File: config.mk
export PLATFORM = ihp-sg13g2
export DESIGN_NAME = cpu_clk_ctrl
export DESIGN_NICKNAME = d
export VERILOG_FILES = /design/src/rtl/cpu_clk_pkg.sv /design/src/rtl/cpu_clk_ctrl_btn_debounce.sv /design/src/rtl/cpu_clk_ctrl.sv
export SDC_FILE = /design/constraint.sdc
export NUM_CORES = 1
export LEC_CHECK = 0
export ABC_AREA = 0
export ABC_CLOCK_PERIOD_IN_PS = 1900
export BUFFER_PORTS_ARGS = -buffer_cell sg13g2_buf_4
export CAP_MARGIN = 15
export CORE_ASPECT_RATIO = 1.25
export CORE_MARGIN = 20
export CORE_UTILIZATION = 52
export CTS_CLUSTER_SIZE = 5
export DETAILED_ROUTE_END_ITERATION = 8
export PLACE_DENSITY = 0.78
export SYNTH_ARGS = -nofsm -noshare
export SYNTH_HDL_FRONTEND = slang
export SYNTH_SLANG_ARGS = --single-unit
File: constraint.sdc
create_clock -name clk50M -period 1.9 [get_ports clk50M]
set_clock_uncertainty 0.2 [all_clocks]
set_input_delay 0.095 -clock clk50M [delete_from_list [all_inputs] [get_ports clk50M]]
set_output_delay 0.095 -clock clk50M [all_outputs]
set_load 0.05 [all_outputs]
File: src/rtl/cpu_clk_pkg.sv
`default_nettype none
// +----------------------------------------------------------------------+
// | cpu_clk_pkg : mode encodings and divider states for cpu_clk_ctrl     |
// | Revision    : 1.0                                                    |
// +----------------------------------------------------------------------+
package cpu_clk_pkg;

  localparam logic [1:0] MODE_RUN   = 2'd0;
  localparam logic [1:0] MODE_STEP  = 2'd1;
  localparam logic [1:0] MODE_HALT  = 2'd2;
  localparam logic [1:0] MODE_UNTIL = 2'd3;

  typedef enum logic [1:0] {
    S_LOW  = 2'd0,
    S_HIGH = 2'd1,
    S_PARK = 2'd2
  } state_t;

endpackage
`default_nettype wire

File: src/rtl/cpu_clk_ctrl_btn_debounce.sv
`default_nettype none
// +----------------------------------------------------------------------+
// | btn_debounce : 2-FF synchroniser plus stable-level debounce counter  |
// | Revision     : 1.0                                                   |
// +----------------------------------------------------------------------+
module btn_debounce #(
  parameter int DEBOUNCE_CYCLES = 500000
) (
  input  logic clk50M,
  input  logic rst,
  input  logic din,
  output logic dout,
  output logic rise
);

  localparam int CW = (DEBOUNCE_CYCLES > 1) ? $clog2(DEBOUNCE_CYCLES) : 1;
  localparam logic [CW-1:0] CNT_LAST = CW'(DEBOUNCE_CYCLES - 1);

  logic          r_sync1;
  logic          r_sync2;
  logic          r_dout;
  logic [CW-1:0] r_cnt;
  logic          w_accept;

  // The new level is accepted on the cycle it completes its stable run,
  // so rise fires one cycle ahead of dout changing.
  assign w_accept = (r_sync2 != r_dout) && (r_cnt == CNT_LAST);
  assign rise     = w_accept && r_sync2;
  assign dout     = r_dout;

  always_ff @(posedge clk50M or negedge rst) begin
    if (!rst) begin
      r_sync1 <= 1'b0;
      r_sync2 <= 1'b0;
      r_dout  <= 1'b0;
      r_cnt   <= '0;
    end else begin
      r_sync1 <= din;
      r_sync2 <= r_sync1;
      if (r_sync2 == r_dout) begin
        r_cnt <= '0;
      end else if (w_accept) begin
        r_cnt  <= '0;
        r_dout <= r_sync2;
      end else begin
        r_cnt <= r_cnt + CW'(1);
      end
    end
  end

endmodule
`default_nettype wire

File: src/rtl/cpu_clk_ctrl.sv
`default_nettype none
// +----------------------------------------------------------------------+
// | cpu_clk_ctrl : divided CPU clock with run/step/halt/until modes      |
// | Revision     : 1.0                                                   |
// +----------------------------------------------------------------------+
module cpu_clk_ctrl #(
  parameter int CNT_WIDTH       = 24,
  parameter int CYC_WIDTH       = 32,
  parameter int DEBOUNCE_CYCLES = 500000
) (
  input  logic                 clk50M,
  input  logic                 rst,
  input  logic [CNT_WIDTH-1:0] speed,
  input  logic [1:0]           mode,
  input  logic                 step_btn,
  input  logic [CYC_WIDTH-1:0] run_limit,
  input  logic                 cnt_clr,
  output logic                 clk_cpu,
  output logic                 cpu_tick,
  output logic [CYC_WIDTH-1:0] cyc_cnt,
  output logic                 halted
);

  import cpu_clk_pkg::*;

  state_t               r_state;
  state_t               w_state_nxt;
  logic [CNT_WIDTH-1:0] r_cnt;
  logic [CNT_WIDTH-1:0] w_cnt_nxt;
  logic                 r_clk;
  logic                 w_clk_nxt;
  logic                 r_tick;
  logic [CYC_WIDTH-1:0] r_cyc;
  logic                 r_step_pend;
  logic                 w_step_level;
  logic                 w_step_rise;
  logic                 w_terminal;
  logic                 w_may_rise;
  logic                 w_do_rise;

  btn_debounce #(
    .DEBOUNCE_CYCLES(DEBOUNCE_CYCLES)
  ) u_step_debounce (
    .clk50M(clk50M),
    .rst   (rst),
    .din   (step_btn),
    .dout  (w_step_level),
    .rise  (w_step_rise)
  );

  assign w_terminal = (r_cnt >= speed);

  always_comb begin
    w_may_rise = 1'b0;
    case (mode)
      MODE_RUN:   w_may_rise = 1'b1;
      MODE_STEP:  w_may_rise = r_step_pend;
      MODE_UNTIL: w_may_rise = (r_cyc < run_limit);
      default:    w_may_rise = 1'b0;
    endcase
  end

  always_comb begin
    w_state_nxt = r_state;
    w_cnt_nxt   = r_cnt + CNT_WIDTH'(1);
    w_clk_nxt   = r_clk;
    w_do_rise   = 1'b0;
    case (r_state)
      S_LOW: begin
        if (w_terminal) begin
          w_cnt_nxt = '0;
          if (w_may_rise) begin
            w_state_nxt = S_HIGH;
            w_clk_nxt   = 1'b1;
            w_do_rise   = 1'b1;
          end else begin
            w_state_nxt = S_PARK;
          end
        end
      end
      // A high half always runs to completion, whatever the mode does.
      S_HIGH: begin
        if (w_terminal) begin
          w_state_nxt = S_LOW;
          w_clk_nxt   = 1'b0;
          w_cnt_nxt   = '0;
        end
      end
      S_PARK: begin
        w_cnt_nxt = '0;
        if (w_may_rise) begin
          w_state_nxt = S_HIGH;
          w_clk_nxt   = 1'b1;
          w_do_rise   = 1'b1;
        end
      end
      default: begin
        w_state_nxt = S_LOW;
        w_cnt_nxt   = '0;
        w_clk_nxt   = 1'b0;
      end
    endcase
  end

  always_ff @(posedge clk50M or negedge rst) begin
    if (!rst) begin
      r_state <= S_LOW;
      r_cnt   <= '0;
      r_clk   <= 1'b0;
      r_tick  <= 1'b0;
    end else begin
      r_state <= w_state_nxt;
      r_cnt   <= w_cnt_nxt;
      r_clk   <= w_clk_nxt;
      r_tick  <= w_do_rise;
    end
  end

  always_ff @(posedge clk50M or negedge rst) begin
    if (!rst) begin
      r_cyc <= '0;
    end else if (cnt_clr) begin
      r_cyc <= '0;
    end else if (w_do_rise && (r_cyc != {CYC_WIDTH{1'b1}})) begin
      r_cyc <= r_cyc + CYC_WIDTH'(1);
    end
  end

  // Presses arriving while a step is already pending are dropped.
  always_ff @(posedge clk50M or negedge rst) begin
    if (!rst) begin
      r_step_pend <= 1'b0;
    end else if (mode != MODE_STEP) begin
      r_step_pend <= 1'b0;
    end else if (w_do_rise) begin
      r_step_pend <= 1'b0;
    end else if (w_step_rise && !w_step_level) begin
      r_step_pend <= 1'b1;
    end
  end

  assign clk_cpu  = r_clk;
  assign cpu_tick = r_tick;
  assign cyc_cnt  = r_cyc;
  assign halted   = (r_state == S_PARK);

endmodule
`default_nettype wire
### After elaboration in Yosys (flattened, before gate mapping)

Index checks and enable logic that the tools add are counted.

* bitwise logic cells: 1
* multiply operators: 0
* equality and inequality tests: 12
* reduce and logical (&&, ||, !) cells: 13
* muxes and demuxes: 22
* shift operators: 0
* add/subtract/negate cells: 3
* $lt $le $gt $ge: 2
* divide/modulo/power cells: 0

Operator list (number)
* 32-bit two-way mux: 2
* 24-bit two-way mux: 2
* 19-bit two-way mux: 2
* 32-bit by 1-bit adder with 32-bit output, second input constant: 1
* 32-bit < comparator: 1
* 32-bit != test, second input constant: 1
* 24-bit by 1-bit adder with 24-bit output, second input constant: 1
* 24-bit greater-or-equal comparator: 1
* 19-bit by 1-bit adder with 19-bit output, second input constant: 1
* 19-bit equality test, second input constant: 1
* 1-bit two-way mux: 8
* 2-bit two-way mux: 4
* 1-bit case mux with 3 select lines: 2
* 2-bit case mux with 3 select lines: 1
* 2-bit by 1-bit equality test with 1-bit output, second input constant: 2
* 2-bit equality test, second input constant: 2
* 1-bit logical AND: 4
* 2-bit logical NOT: 2
* 2-bit by 1-bit != test with 1-bit output, second input constant: 2
* 2-bit != test, second input constant: 2
* 2-bit AND reduction: 2
* 3-bit AND reduction: 1
* 3-bit nonzero test: 1
* 1-bit case mux with 2 select lines: 1
* 6 further kinds: 6

* memories: 0
* memory bits (read-only): 0
* register bits after elaboration: 83
* bits in latches: 0
* bits in writable memories: 0
* input port bits: 62
* output and inout bits: 35

### Longest topological paths before layout

Gate-level depths: netlist (run 1).

* depth after elaboration: 8
* mapped depth: 12

### Modules after synthesis

From an unflattened synthesis (run 1), not the netlist that was laid out.

* cells, all modules: 658
* area total of the unflattened synthesis: 10071.6 um^2

By module, submodules not included
* cpu_clk_ctrl: instances 1, cells an instance 548, area each 8077.6 um^2
* btn_debounce: instances 1, cells an instance 110, area each 1994.0 um^2

### Worst setup path before layout (run 1)

Ideal clock, no wire load.

* path kind: register -> register
* start point: reg r_cyc[0] (netlist: cyc_cnt[0])
* end point: reg r_cyc[29] (netlist: cyc_cnt[29])
* slack: -0.136 ns
* setup time: 0.126 ns
* required time: 1.574 ns
* buffers on the path: 3
* arrival: 1.710 ns
* stages on the path, launching flop included: 12
* cells stage by stage: dfrbpq_1 buf_8 nand3_1 nor4_1 and2_1 buf_2 nand3_1 or2_1 buf_4 nor4_1 a21o_1 a21oi_1

* word-level cells in the longest chain between the ends: 7

Ends and longest elaborated chain
* from (decl): line cpu_clk_ctrl.sv:33 `logic [CYC_WIDTH-1:0] r_cyc;`
* from (signal assigned): line cpu_clk_ctrl.sv:125 `r_cyc <= r_cyc + CYC_WIDTH'(1);`
* 32-bit < comparator: line cpu_clk_ctrl.sv:58 `MODE_UNTIL: w_may_rise = (r_cyc < run_limit);`
* 1-bit case mux with 3 select lines: line cpu_clk_ctrl.sv:55 `case (mode)`
* 1-bit two-way mux: line cpu_clk_ctrl.sv:72, cpu_clk_ctrl.sv:91
* 1-bit two-way mux: line cpu_clk_ctrl.sv:70 `if (w_terminal) begin`
* 1-bit case mux with 2 select lines: line cpu_clk_ctrl.sv:68 `case (r_state)`
* 1-bit logical AND: line cpu_clk_ctrl.sv:124 `end else if (w_do_rise && (r_cyc != {CYC_WIDTH{1'b1}})) begin`
* 2-bit nonzero test (no line)

Several ways; a longest one is shown, not always the timed one. The select of a mux whose other input is x is not followed.
A chain may end at the register's enable or synchronous reset.

### Worst setup path in the final report (run 1)

* start point: reg r_cyc[18] (netlist: cyc_cnt[18])
* end point: reg r_cyc[28] (netlist: cyc_cnt[28])

The elaborated chain is that of the path after synthesis.

==> impl_metrics.yaml, run 1 <==
run_status:
  status: "finished with violations"
  violations: "max-fanout violations, negative setup slack"
floorplan:
  rows: 39
  fp.dieW_um: 161.9
  ios: 97
  initial_core_util: 0.5394
  fp.coreArea_mm2: 0.01790
  dieArea_mm2: 0.03114
  die_h_um: 192.4
  well_tap_count: 0
global_route:
  overflow: 0
  grt_pass1_vias: 5271
  grt_pass1_wl_um: 34260
  gr-usage-all-layers: 0.09541
  antenna_found_initial: 0
  grt_max_degree: 17
timing:
  period_minus_slack_ns: 2.085
  setup-tns-final_ns: -1.275
  timing.final.max_slew_violations: 0
  drv_fanout: 1
  max_freq_mhz: 479.7
  setup_violations: 26
  setup_ws_ns: -0.1847
  worstMarginPinSlew_ns: 0.3038
  relSlewSlack: 0.8789
  finalCritPeriodShare: 1.097
  rsz0062_at_grt: "true"
  hold_viol: 0
synth:
  synth.distinct_cells: 33
  synth_nets: 715
  synth.ff_latch_count: 83
  synth_cells: 653
  synth_area_mm2: 0.009656
  yosysWarnings: 1
  postSynthAreaPerCell_um2: 14.79
  synthFlopType: "dfrbpq_1"
  ys_seq_area_frac: 0.4211
pwr:
  pwr-share-seq: 0.508
  combPwrFrac: 0.133
  vdd_ir_drop_max_mv: 18.30
  finalPower_mw: 5.216
  power.leakage_nw: 397.5
  power.switching_mw: 1.015
  p_int_mw: 4.202
  power_frac_clock: 0.359
  pwr_density_cell_mw_per_mm2: 395.9
  swShare: 0.1945
detailed_routing:
  num_vias: 5424
  drtIter0Drc: 357
  viasPerCell: 5.980
  drc_errors: 0
  wl_um: 22190
  routedWlPerCell_um: 24.46
  ant_nets: 0
  drt_pass1_iterations: 4
cts:
  h-tree-depth: 4
  clkTransAtPathRegs_ns: 0.03
  clockBufferDepth: 2
  clkLatencyLatePin_ns: 0.29
  cts_tree: "built"
  cts_buffers: 17
  clockRootBuffer: "buf_8"
  clock_sinks: 83
layout:
  layout.nets: 956
  design_area_mm2: 0.01318
  final_common_cell: "buf_1"
  syn2layout_area_growth_pct: 36.45
  n_antenna_cell: 0
  drive_gt1_frac: 0.2106
  final_cell_mix: "buf_1 (141), buf_4 (100), nor2_1 (80)"
  fin_cells: 907
setup_path:
  crit_type: "reg -> reg"
  crit_path_end_kind: "flop"
  crit_required_ns: 1.87
  start_kind: "flop"
  cp.arrival_ns: 2.05
  path_max_fanout: 7
placed_design:
  port_buffers: 96
  dp.cells: 852
  place_congestion: 0.5306
  place_ws_ns: -0.1490
  placed_area_mm2: 0.01177
  dpl.hpwl_um: 17180
min_path:
  hold_path.class: "in -> reg"
flow_run:
  maxCapViolCount: 0
logic make-up (layout without fill, tap and decap cells):
family,after synthesis,in the layout,share of synthesized area
simple gates,331,331,0.3102
flops,83,83,0.4211
compound gates,82,82,0.08716
buf+inv,80,334,0.06314
xor+xnor,70,70,0.1052
mux,7,7,0.01315
power groups by stage:
stage / registers [mW] / clock network, mW / logic (mW)
2_1_floorplan: 2.67 / 0 / 0.358
3_3_place_gp: 2.66 / 0 / 0.597
3_5_place_dp: 2.67 / 0 / 0.623
4_1_cts: 2.64 / 1.90 / 0.654
5_1_grt: 2.66 / 1.96 / 0.746
6_report: 2.65 / 1.87 / 0.692
layout make-up:
cell class                 instances  area (µm²)
clock buffer                      19       763.9
sequential                        83        4104
multi-input combinational        490        5224
fill                             792        4727
clock inverter                    13       70.76
inverter                          41       223.2
timing repair buffer             261        2791
sequential cells by signal, summed over array words and instances, names as in the netlist:
| name | flops |
|---|---|
| r_step_pend | 1 |
| u_step_debounce.dout | 1 |
| r_state | 2 |
| r_cnt | 24 |
| clk_cpu | 1 |
| u_step_debounce.r_sync1 | 1 |
| cpu_tick | 1 |
| u_step_debounce.r_cnt | 19 |
| cyc_cnt | 32 |
| u_step_debounce.r_sync2 | 1 |
path summary, 6_finish.rpt:
check                                        start                                 to  slack, ns  cells after the start
setup / recovery           cyc_cnt[18]$_DFFE_PN0P_            cyc_cnt[28]$_DFFE_PN0P_      -0.18                     14
hold reg to reg                 r_cnt[0]$_DFF_PN0_                 r_cnt[0]$_DFF_PN0_       0.11                      1
setup reg to reg           cyc_cnt[18]$_DFFE_PN0P_            cyc_cnt[28]$_DFFE_PN0P_      -0.18                     14
hold / removal                            step_btn  u_step_debounce.r_sync1$_DFF_PN0_       0.07                      2
min in group asynchronous                      rst            cyc_cnt[24]$_DFFE_PN0P_       0.19                      2
max in group asynchronous                      rst                 r_cnt[8]$_DFF_PN0_       0.76                      4
cells in the mapped netlist, types with 9 or more instances:
cell      number  area [µm²]
a21oi_1       27       244.9
a221oi_1      12       174.2
and2_1        11       99.79
buf_1         23       166.9
buf_2          9       81.65
dfrbpq_1      83        4066
inv_1         41       223.2
nand2_1       40       290.3
nand2b_1      43       390.1
nand3_1       29       263.1
nand4_1       20       217.7
nor2_1        82       595.1
nor2b_1       38       344.7
nor3_1        16       145.2
nor4_1        20       217.7
o21ai_1       31       281.2
xnor2_1       39       566.1
xor2_1        31       450.0
worst max-delay path, cell delays in order (launching register included):
cell,delay (ns)
dfrbpq_2,0.20
xor2_1,0.12
a221oi_1,0.07
a221oi_1,0.16
o21ai_1,0.10
a221oi_1,0.16
buf_2,0.12
o21ai_1,0.05
buf_2,0.11
buf_2,0.08
buf_8,0.09
nor4_2,0.22
buf_1,0.14
xnor2_1,0.08
nor2_1,0.07
per-layer routing:
layer	GRT usage	vias to the layer above	wire length, µm
Metal1	-	2768	-
Metal2	0.2682	2442	12760
Metal3	0.1273	214	8307
Metal4	0.004271	0	1123
Metal5	0	-	0
timing repair:
action | 4_1_cts | 5_1_grt
resized for setup | 13 | 39
setup buffers | 7 | 12
pin swaps | 27 | 29
endpoints found under the setup margin | 32 | 43
endpoints found under the hold margin | 28 | 0
hold buffers | 6 | 0
stage by stage:
step / util / hold slack (ns)
finish: 0.7360 / 0.07483
global route: 0.7360 / 0.03955
CTS: 0.7173 / 0.06523
detailed placement: 0.6575 / -0.01175
global placement: 0.6575 / -0.01524
floorplan: - / -0.07277
No activity file was read; power rests on OpenSTA's default activity.
==> inputs of run 2 (changes only) <==
--- a/config.mk
+++ b/config.mk
@@ -6,15 +6,16 @@
 export NUM_CORES = 1
 export LEC_CHECK = 0
 export ABC_AREA = 0
-export ABC_CLOCK_PERIOD_IN_PS = 1900
+export ABC_CLOCK_PERIOD_IN_PS = 2100
 export BUFFER_PORTS_ARGS = -buffer_cell sg13g2_buf_4
 export CAP_MARGIN = 15
 export CORE_ASPECT_RATIO = 1.25
 export CORE_MARGIN = 20
-export CORE_UTILIZATION = 52
+export CORE_UTILIZATION = 58
 export CTS_CLUSTER_SIZE = 5
 export DETAILED_ROUTE_END_ITERATION = 8
-export PLACE_DENSITY = 0.78
+export HOLD_SLACK_MARGIN = 0.02
+export PLACE_DENSITY = 0.83
 export SYNTH_ARGS = -nofsm -noshare
 export SYNTH_HDL_FRONTEND = slang
 export SYNTH_SLANG_ARGS = --single-unit
==> constraint.sdc (replaced) <==
create_clock -name clk50M -period 2.1 [get_ports clk50M]
set_clock_uncertainty 0.2 [all_clocks]
set_input_delay 0.105 -clock clk50M [delete_from_list [all_inputs] [get_ports clk50M]]
set_output_delay 0.105 -clock clk50M [all_outputs]
set_load 0.05 [all_outputs]
==> run 2 against run 1 <==
The run still ends with max-fanout violations, negative setup slack unresolved. Die area shrank 8.0%. Register-to-register slack better by 0.18 ns. Critical path depth fell by 1. Global-route usage is 0.52 points higher. Wire length down 0.74%. Critical path type unchanged. Clock power decreased by 10%. Worst setup slack better by 0.18 ns. Hold slack gained 0.026 ns. First-iteration DRC count is 3.9% lower. Sequential share of layout area up 1.7 points. Utilization grew 3.9 points. Clock-buffer cell count fell by 2. Largest cell class unchanged.
==> impl_metrics.yaml, run 2 (same netlist as run 1, synthesis figures left out) <==
placed_design:
  dpl.hpwl_um: 16210
  place_ws_ns: -0.05888
  port_buffers: 96
  place_congestion: 0.5346
cts:
  clock_sinks: 83
  clockRootBuffer: "buf_8"
  clkTransAtPathRegs_ns: 0.03
  h-tree-depth: 4
  cts_tree: "built"
  clkLatencyLatePin_ns: 0.29
  cts_buffers: 17
  clockBufferDepth: 2
min_path:
  hold_path.class: "in -> reg"
  holdPathStages: 2
layout:
  syn2layout_area_growth_pct: 29.31
  final_common_cell: "buf_4"
  multi_input_area_mm2: 0.005147
  n_antenna_cell: 0
  post-route-util: 0.7750
  largest_reg_flops: 32
  drive_gt1_frac: 0.2050
  num-fill-cells: 641
  final_cell_mix: "buf_4 (98), nor2_1 (82), buf_1 (77)"
  regArea_mm2: 0.004097
  layout.nets: 885
floorplan:
  initial_core_util: 0.5993
  dieArea_mm2: 0.02863
  well_tap_count: 0
  fp.coreArea_mm2: 0.01611
  ios: 97
  rows: 37
  fp.dieW_um: 155.4
  die_h_um: 184.3
timing:
  setup_violations: 1
  hold_viol: 0
  setup_ws_ns: -0.003352
  finalCritPeriodShare: 1.002
  worstMarginPinSlew_ns: 0.2696
  timing.final.max_slew_violations: 0
  max_freq_mhz: 475.4
  hold_slack_ns: 0.1010
  setup-tns-final_ns: -0.003352
  period_minus_slack_ns: 2.103
  relSlewSlack: 0.8925
  rsz0062_at_grt: "true"
  drv_fanout: 1
pwr:
  finalPower_mw: 4.659
  pwr-share-seq: 0.516
  pwr_density_cell_mw_per_mm2: 373.1
  p_int_mw: 3.760
  power.leakage_nw: 327.8
  vdd_ir_drop_max_mv: 6.764
  swShare: 0.1929
  combPwrFrac: 0.124
  power_frac_clock: 0.360
  power.switching_mw: 0.8985
run_status:
  status: "finished with violations"
  violations: "max-fanout violations, negative setup slack"
detailed_routing:
  drtIter0Drc: 343
  metal3_length_um: 7923
  wl_um: 22020
  ant_nets: 0
  drc_errors: 0
  wl_metal2_um: 12530
  viasPerCell: 6.396
  routedWlPerCell_um: 26.41
  num_vias: 5334
  wl_metal4_um: 1564
  drt_pass1_iterations: 5
global_route:
  antenna_found_initial: 0
  grt_pass1_wl_um: 32770
  overflow: 0
  gr-usage-all-layers: 0.1006
  grt_pass1_vias: 4911
  grt_max_degree: 17
setup_path:
  start_kind: "flop"
  cp.arrival_ns: 2.07
  crit_type: "reg -> reg"
  crit_required_ns: 2.07
  r2r_cells: 13
  path_max_fanout: 6
  crit_path_end_kind: "flop"
flow_run:
  maxCapViolCount: 0
[run 2: layout make-up]
type	count	share of cell area
multi-input cells	490	0.4122
flip-flops and latches	83	0.3281
repair buffers	190	0.1754
clock buffers	17	0.06001
inverters	41	0.01860
clock inverters	13	0.005667
[run 2: timing repair]
action / in CTS / in global routing
setup buffers: 9 / 24
hold buffers: 6 / 0
endpoints found under the setup margin: 27 / 36
gates resized for setup: 8 / 42
pin swaps: 3 / 30
hold endpoints to repair: 25 / 0
[run 2: metal layers]
| metal | GRT usage | vias up | share of wire |
|---|---|---|---|
| Metal5 | 0 | - | 0.00041 |
| Metal4 | 0.005630 | 2 | 0.071 |
| Metal3 | 0.1280 | 263 | 0.36 |
| Metal2 | 0.2892 | 2446 | 0.57 |
| Metal1 | - | 2623 | - |
[run 2: critical path: stages, from the launching register on]
cell and delay, ns:
dfrbpq_2 0.22, nand2b_1 0.09, nand4_1 0.15, buf_1 0.12, nor4_2 0.16, or4_1 0.15
a221oi_1 0.04, buf_2 0.12, nand2b_2 0.14, buf_1 0.11, nor4_2 0.18, buf_8 0.13
nand4_1 0.08, a21oi_1 0.09
[run 2: per-stage QoR]
stage               area (µm²)  std cells
CTS                      12110        811
detailed placement       11080        766
global route             12490        834
floorplan                 9656        653
global placement         11080        766
finish                   12490        834
[run 2: power groups by stage]
stage / Combinational [mW] / Sequential (mW) / Clock [mW]
2_1_floorplan: 0.323 / 2.42 / 0
6_report: 0.576 / 2.41 / 1.68
4_1_cts: 0.538 / 2.40 / 1.70
5_1_grt: 0.620 / 2.42 / 1.77
3_5_place_dp: 0.516 / 2.42 / 0
3_3_place_gp: 0.494 / 2.41 / 0
[run 2: path summary, 6_finish.rpt]
kind,from,slack (ns),end
worst max-delay path,r_cnt[21]$_DFF_PN0_,-0.003,cyc_cnt[15]$_DFFE_PN0P_
worst min-delay path,step_btn,0.10,u_step_debounce.r_sync1$_DFF_PN0_
worst max register to register,r_cnt[21]$_DFF_PN0_,-0.003,cyc_cnt[15]$_DFFE_PN0P_
worst min register to register,u_step_debounce.r_cnt[0]$_DFF_PN0_,0.11,u_step_debounce.r_cnt[0]$_DFF_PN0_
max in group asynchronous,rst,0.86,r_cnt[8]$_DFF_PN0_
min in group asynchronous,rst,0.21,cyc_cnt[11]$_DFFE_PN0P_
==> inputs of run 3 (changes only) <==
--- a/config.mk
+++ b/config.mk
@@ -5,17 +5,17 @@
 export SDC_FILE = /design/constraint.sdc
 export NUM_CORES = 1
 export LEC_CHECK = 0
-export ABC_AREA = 0
+export ABC_AREA = 1
 export ABC_CLOCK_PERIOD_IN_PS = 2100
 export BUFFER_PORTS_ARGS = -buffer_cell sg13g2_buf_4
 export CAP_MARGIN = 15
 export CORE_ASPECT_RATIO = 1.25
 export CORE_MARGIN = 20
-export CORE_UTILIZATION = 58
+export CORE_UTILIZATION = 57
 export CTS_CLUSTER_SIZE = 5
 export DETAILED_ROUTE_END_ITERATION = 8
 export HOLD_SLACK_MARGIN = 0.02
-export PLACE_DENSITY = 0.83
+export PLACE_DENSITY = 0.79
 export SYNTH_ARGS = -nofsm -noshare
 export SYNTH_HDL_FRONTEND = slang
 export SYNTH_SLANG_ARGS = --single-unit
==> run 3 against run 2 <==
The run still ends with max-fanout violations, negative setup slack unresolved. Wire length rose by 5.4%. Fmax fell by 21%. Worst setup slack got worse by 0.56 ns. Largest cell class unchanged. Highest routed layer unchanged.
==> impl_metrics.yaml, run 3 <==
synth:
  synth.distinct_cells: 28
  synth_nets: 776
  synthFlopType: "dfrbpq_1"
  synth_area_leaders: "dfrbpq_1 (44%), nor2_1 (9.4%), nand2_1 (8.3%)"
  yosysTopAreaCell: "dfrbpq_1"
  synth_most_common_cell: "nor2_1"
  ys_seq_area_frac: 0.4434
  synth_top_cell_area_share: 0.4434
  synth_common_cells: "nor2_1 (119), inv_1 (118), nand2_1 (105), dfrbpq_1 (83), nor3_1 (68)"
  postSynthAreaPerCell_um2: 12.85
  yosysWarnings: 1
  synth.ff_latch_count: 83
  synth_cells: 714
  synth_area_mm2: 0.009172
pwr:
  pwr_density_cell_mw_per_mm2: 314.3
  finalPower_mw: 4.000
  vdd_ir_drop_max_mv: 5.732
  power.leakage_nw: 265.1
cts:
  clkLatencyLatePin_ns: 0.34
  h-tree-depth: 4
  clock_sinks: 83
  clkTransAtPathRegs_ns: 0.03
  cts_buffers: 17
  clockBufferDepth: 2
  clockRootBuffer: "buf_4"
  cts_tree: "built"
timing:
  max_freq_mhz: 374.9
  relSlewSlack: 0.9051
  timing.final.max_slew_violations: 0
  finalCritPeriodShare: 1.270
  setup_violations: 42
  setup_ws_ns: -0.5677
  hold_slack_ns: 0.05267
  rsz0062_at_grt: "true"
  hold_viol: 0
  period_minus_slack_ns: 2.668
  worstMarginPinSlew_ns: 0.2380
  setup-tns-final_ns: -18.39
  drv_fanout: 1
detailed_routing:
  routedWlPerCell_um: 23.07
  ant_nets: 0
  drtIter0Drc: 403
  num_vias: 5925
  drt_pass1_iterations: 5
  viasPerCell: 5.890
  drc_errors: 0
  wl_um: 23200
flow_run:
  maxCapViolCount: 0
layout:
  syn2layout_area_growth_pct: 38.73
  final_cell_mix: "buf_1 (150), inv_1 (121), nor2_1 (104)"
  n_antenna_cell: 0
  design_area_mm2: 0.01272
  final_common_cell: "buf_1"
  num-fill-cells: 606
  layout.nets: 1057
  drive_gt1_frac: 0.2406
  fin_cells: 1006
  largest_reg_flops: 32
  post-route-util: 0.8254
placed_design:
  placed_area_mm2: 0.01129
  place_ws_ns: -0.4794
  dpl.hpwl_um: 16290
  port_buffers: 96
  place_congestion: 0.5368
  dp.cells: 894
global_route:
  overflow: 0
  gr-usage-all-layers: 0.1109
  grt_pass1_vias: 5685
  grt_max_degree: 17
  grt_pass1_wl_um: 36180
  antenna_found_initial: 0
setup_path:
  cp_top_family: "simple AND/OR/NAND/NOR gates"
  path_max_fanout: 8
  startpoint: "cyc_cnt[3]$_DFFE_PN0P_"
  crit_slowest_cell: "dfrbpq_2"
  crit_required_ns: 2.12
  r2r_start: "cyc_cnt[3]$_DFFE_PN0P_"
  start_kind: "flop"
  r2r_cells: 18
  worst-r2r-setup-slack_ns: -0.57
  crit_path_end_kind: "flop"
  critical_path_buf_inv_count: 2
  slowest_delay_ns: 0.19
  crit_type: "reg -> reg"
  reg2reg_to: "cyc_cnt[30]$_DFFE_PN0P_"
  cp.arrival_ns: 2.69
  path_cells: "inv_1 -> nor3_2 -> nand4_1 -> nor3_2 -> nand4_1 -> nor3_2 -> nand4_1 -> nor3_2 -> nand4_1 -> nor3_2 -> nand4_1 -> nor3_2 -> nand4_1 -> nand2_2 -> nand2_2 -> buf_4 -> nand2_2 -> nand2_1"
run_status:
  violations: "max-fanout violations, negative setup slack"
  status: "finished with violations"
floorplan:
  ios: 97
  die_h_um: 181.8
  rows: 36
  well_tap_count: 0
  dieArea_mm2: 0.02790
  fp.dieW_um: 153.5
  initial_core_util: 0.5950
  fp.coreArea_mm2: 0.01542
min_path:
  holdPathStages: 2
  hold_path.class: "in -> reg"
  hold_end: "u_step_debounce.r_sync1$_DFF_PN0_"
  hp-start: "step_btn"
[run 3: cell types whose count changed after synthesis, moves of 22 or more]
| cell | change |
|---|---|
| inv_1 | +77 |
| nand2_1 | +65 |
| nor3_1 | +52 |
| xnor2_1 | -38 |
| nor2_1 | +37 |
| nand2b_1 | -31 |
| xor2_1 | -28 |
| nor2b_1 | -22 |
[run 3: repair_timing]
action | 4_1_cts | 5_1_grt
setup buffers | 84 | 23
endpoints found under the setup margin | 42 | 64
resized for setup | 17 | 60
endpoints found under the hold margin | 42 | 0
pin swaps | 8 | 18
hold buffers | 6 | 0
[run 3: final cells by class]
class                   instances  area (µm²)  share of cell area
flip-flops and latches         83        4079              0.3205
inverters                     119       675.0             0.05304
repair buffers                284        2999              0.2357
clock inverters                13       70.76            0.005561
multi-input cells             490        4509              0.3543
clock buffers                  17       391.9             0.03080
[run 3: worst reg2reg max path, delay by kind of cell, from the launching register on]
kind,cells,stage delay (ns)
buffers and inverters,2,0.19
flip-flops,1,0.19
AND/OR/NAND/NOR,16,1.99
[run 3: how the worst max path moves through the flow]
stage / slack [ns] / to / cells after the start
3_3_place_gp: -0.40 / cyc_cnt[16]$_DFFE_PN0P_ / 17
3_5_place_dp: -0.48 / cyc_cnt[18]$_DFFE_PN0P_ / 17
2_1_floorplan: -0.88 / cyc_cnt[13]$_DFFE_PN0P_ / 20
4_1_cts: -0.48 / cyc_cnt[24]$_DFFE_PN0P_ / 18
6_report: -0.57 / cyc_cnt[30]$_DFFE_PN0P_ / 18
5_1_grt: -0.75 / cyc_cnt[3]$_DFFE_PN0P_ / 18
[run 3: logic make-up after synthesis]
kind of cell / Yosys count / share of synthesized area
AOI/OAI and AO/OA: 69 / 0.07371
and+or+nand+nor: 417 / 0.3826
buffers and inverters: 141 / 0.09397
DFF: 83 / 0.4434
xor gates and xnor gates: 4 / 0.006331
[run 3: power by group]
part | switching, mW | internal, mW
sequential | 0.0656 | 2.30
clock | 0.433 | 0.593
combinational | 0.329 | 0.278
total | 0.827 | 3.17
[run 3: routing by layer]
metal / vias to the layer above / GRT usage / wire length [µm]
Metal5: - / 0 / 8
Metal4: 2 / 0.009267 / 1809
Metal3: 285 / 0.1393 / 8249
Metal2: 2681 / 0.3178 / 13140
Metal1: 2957 / - / -
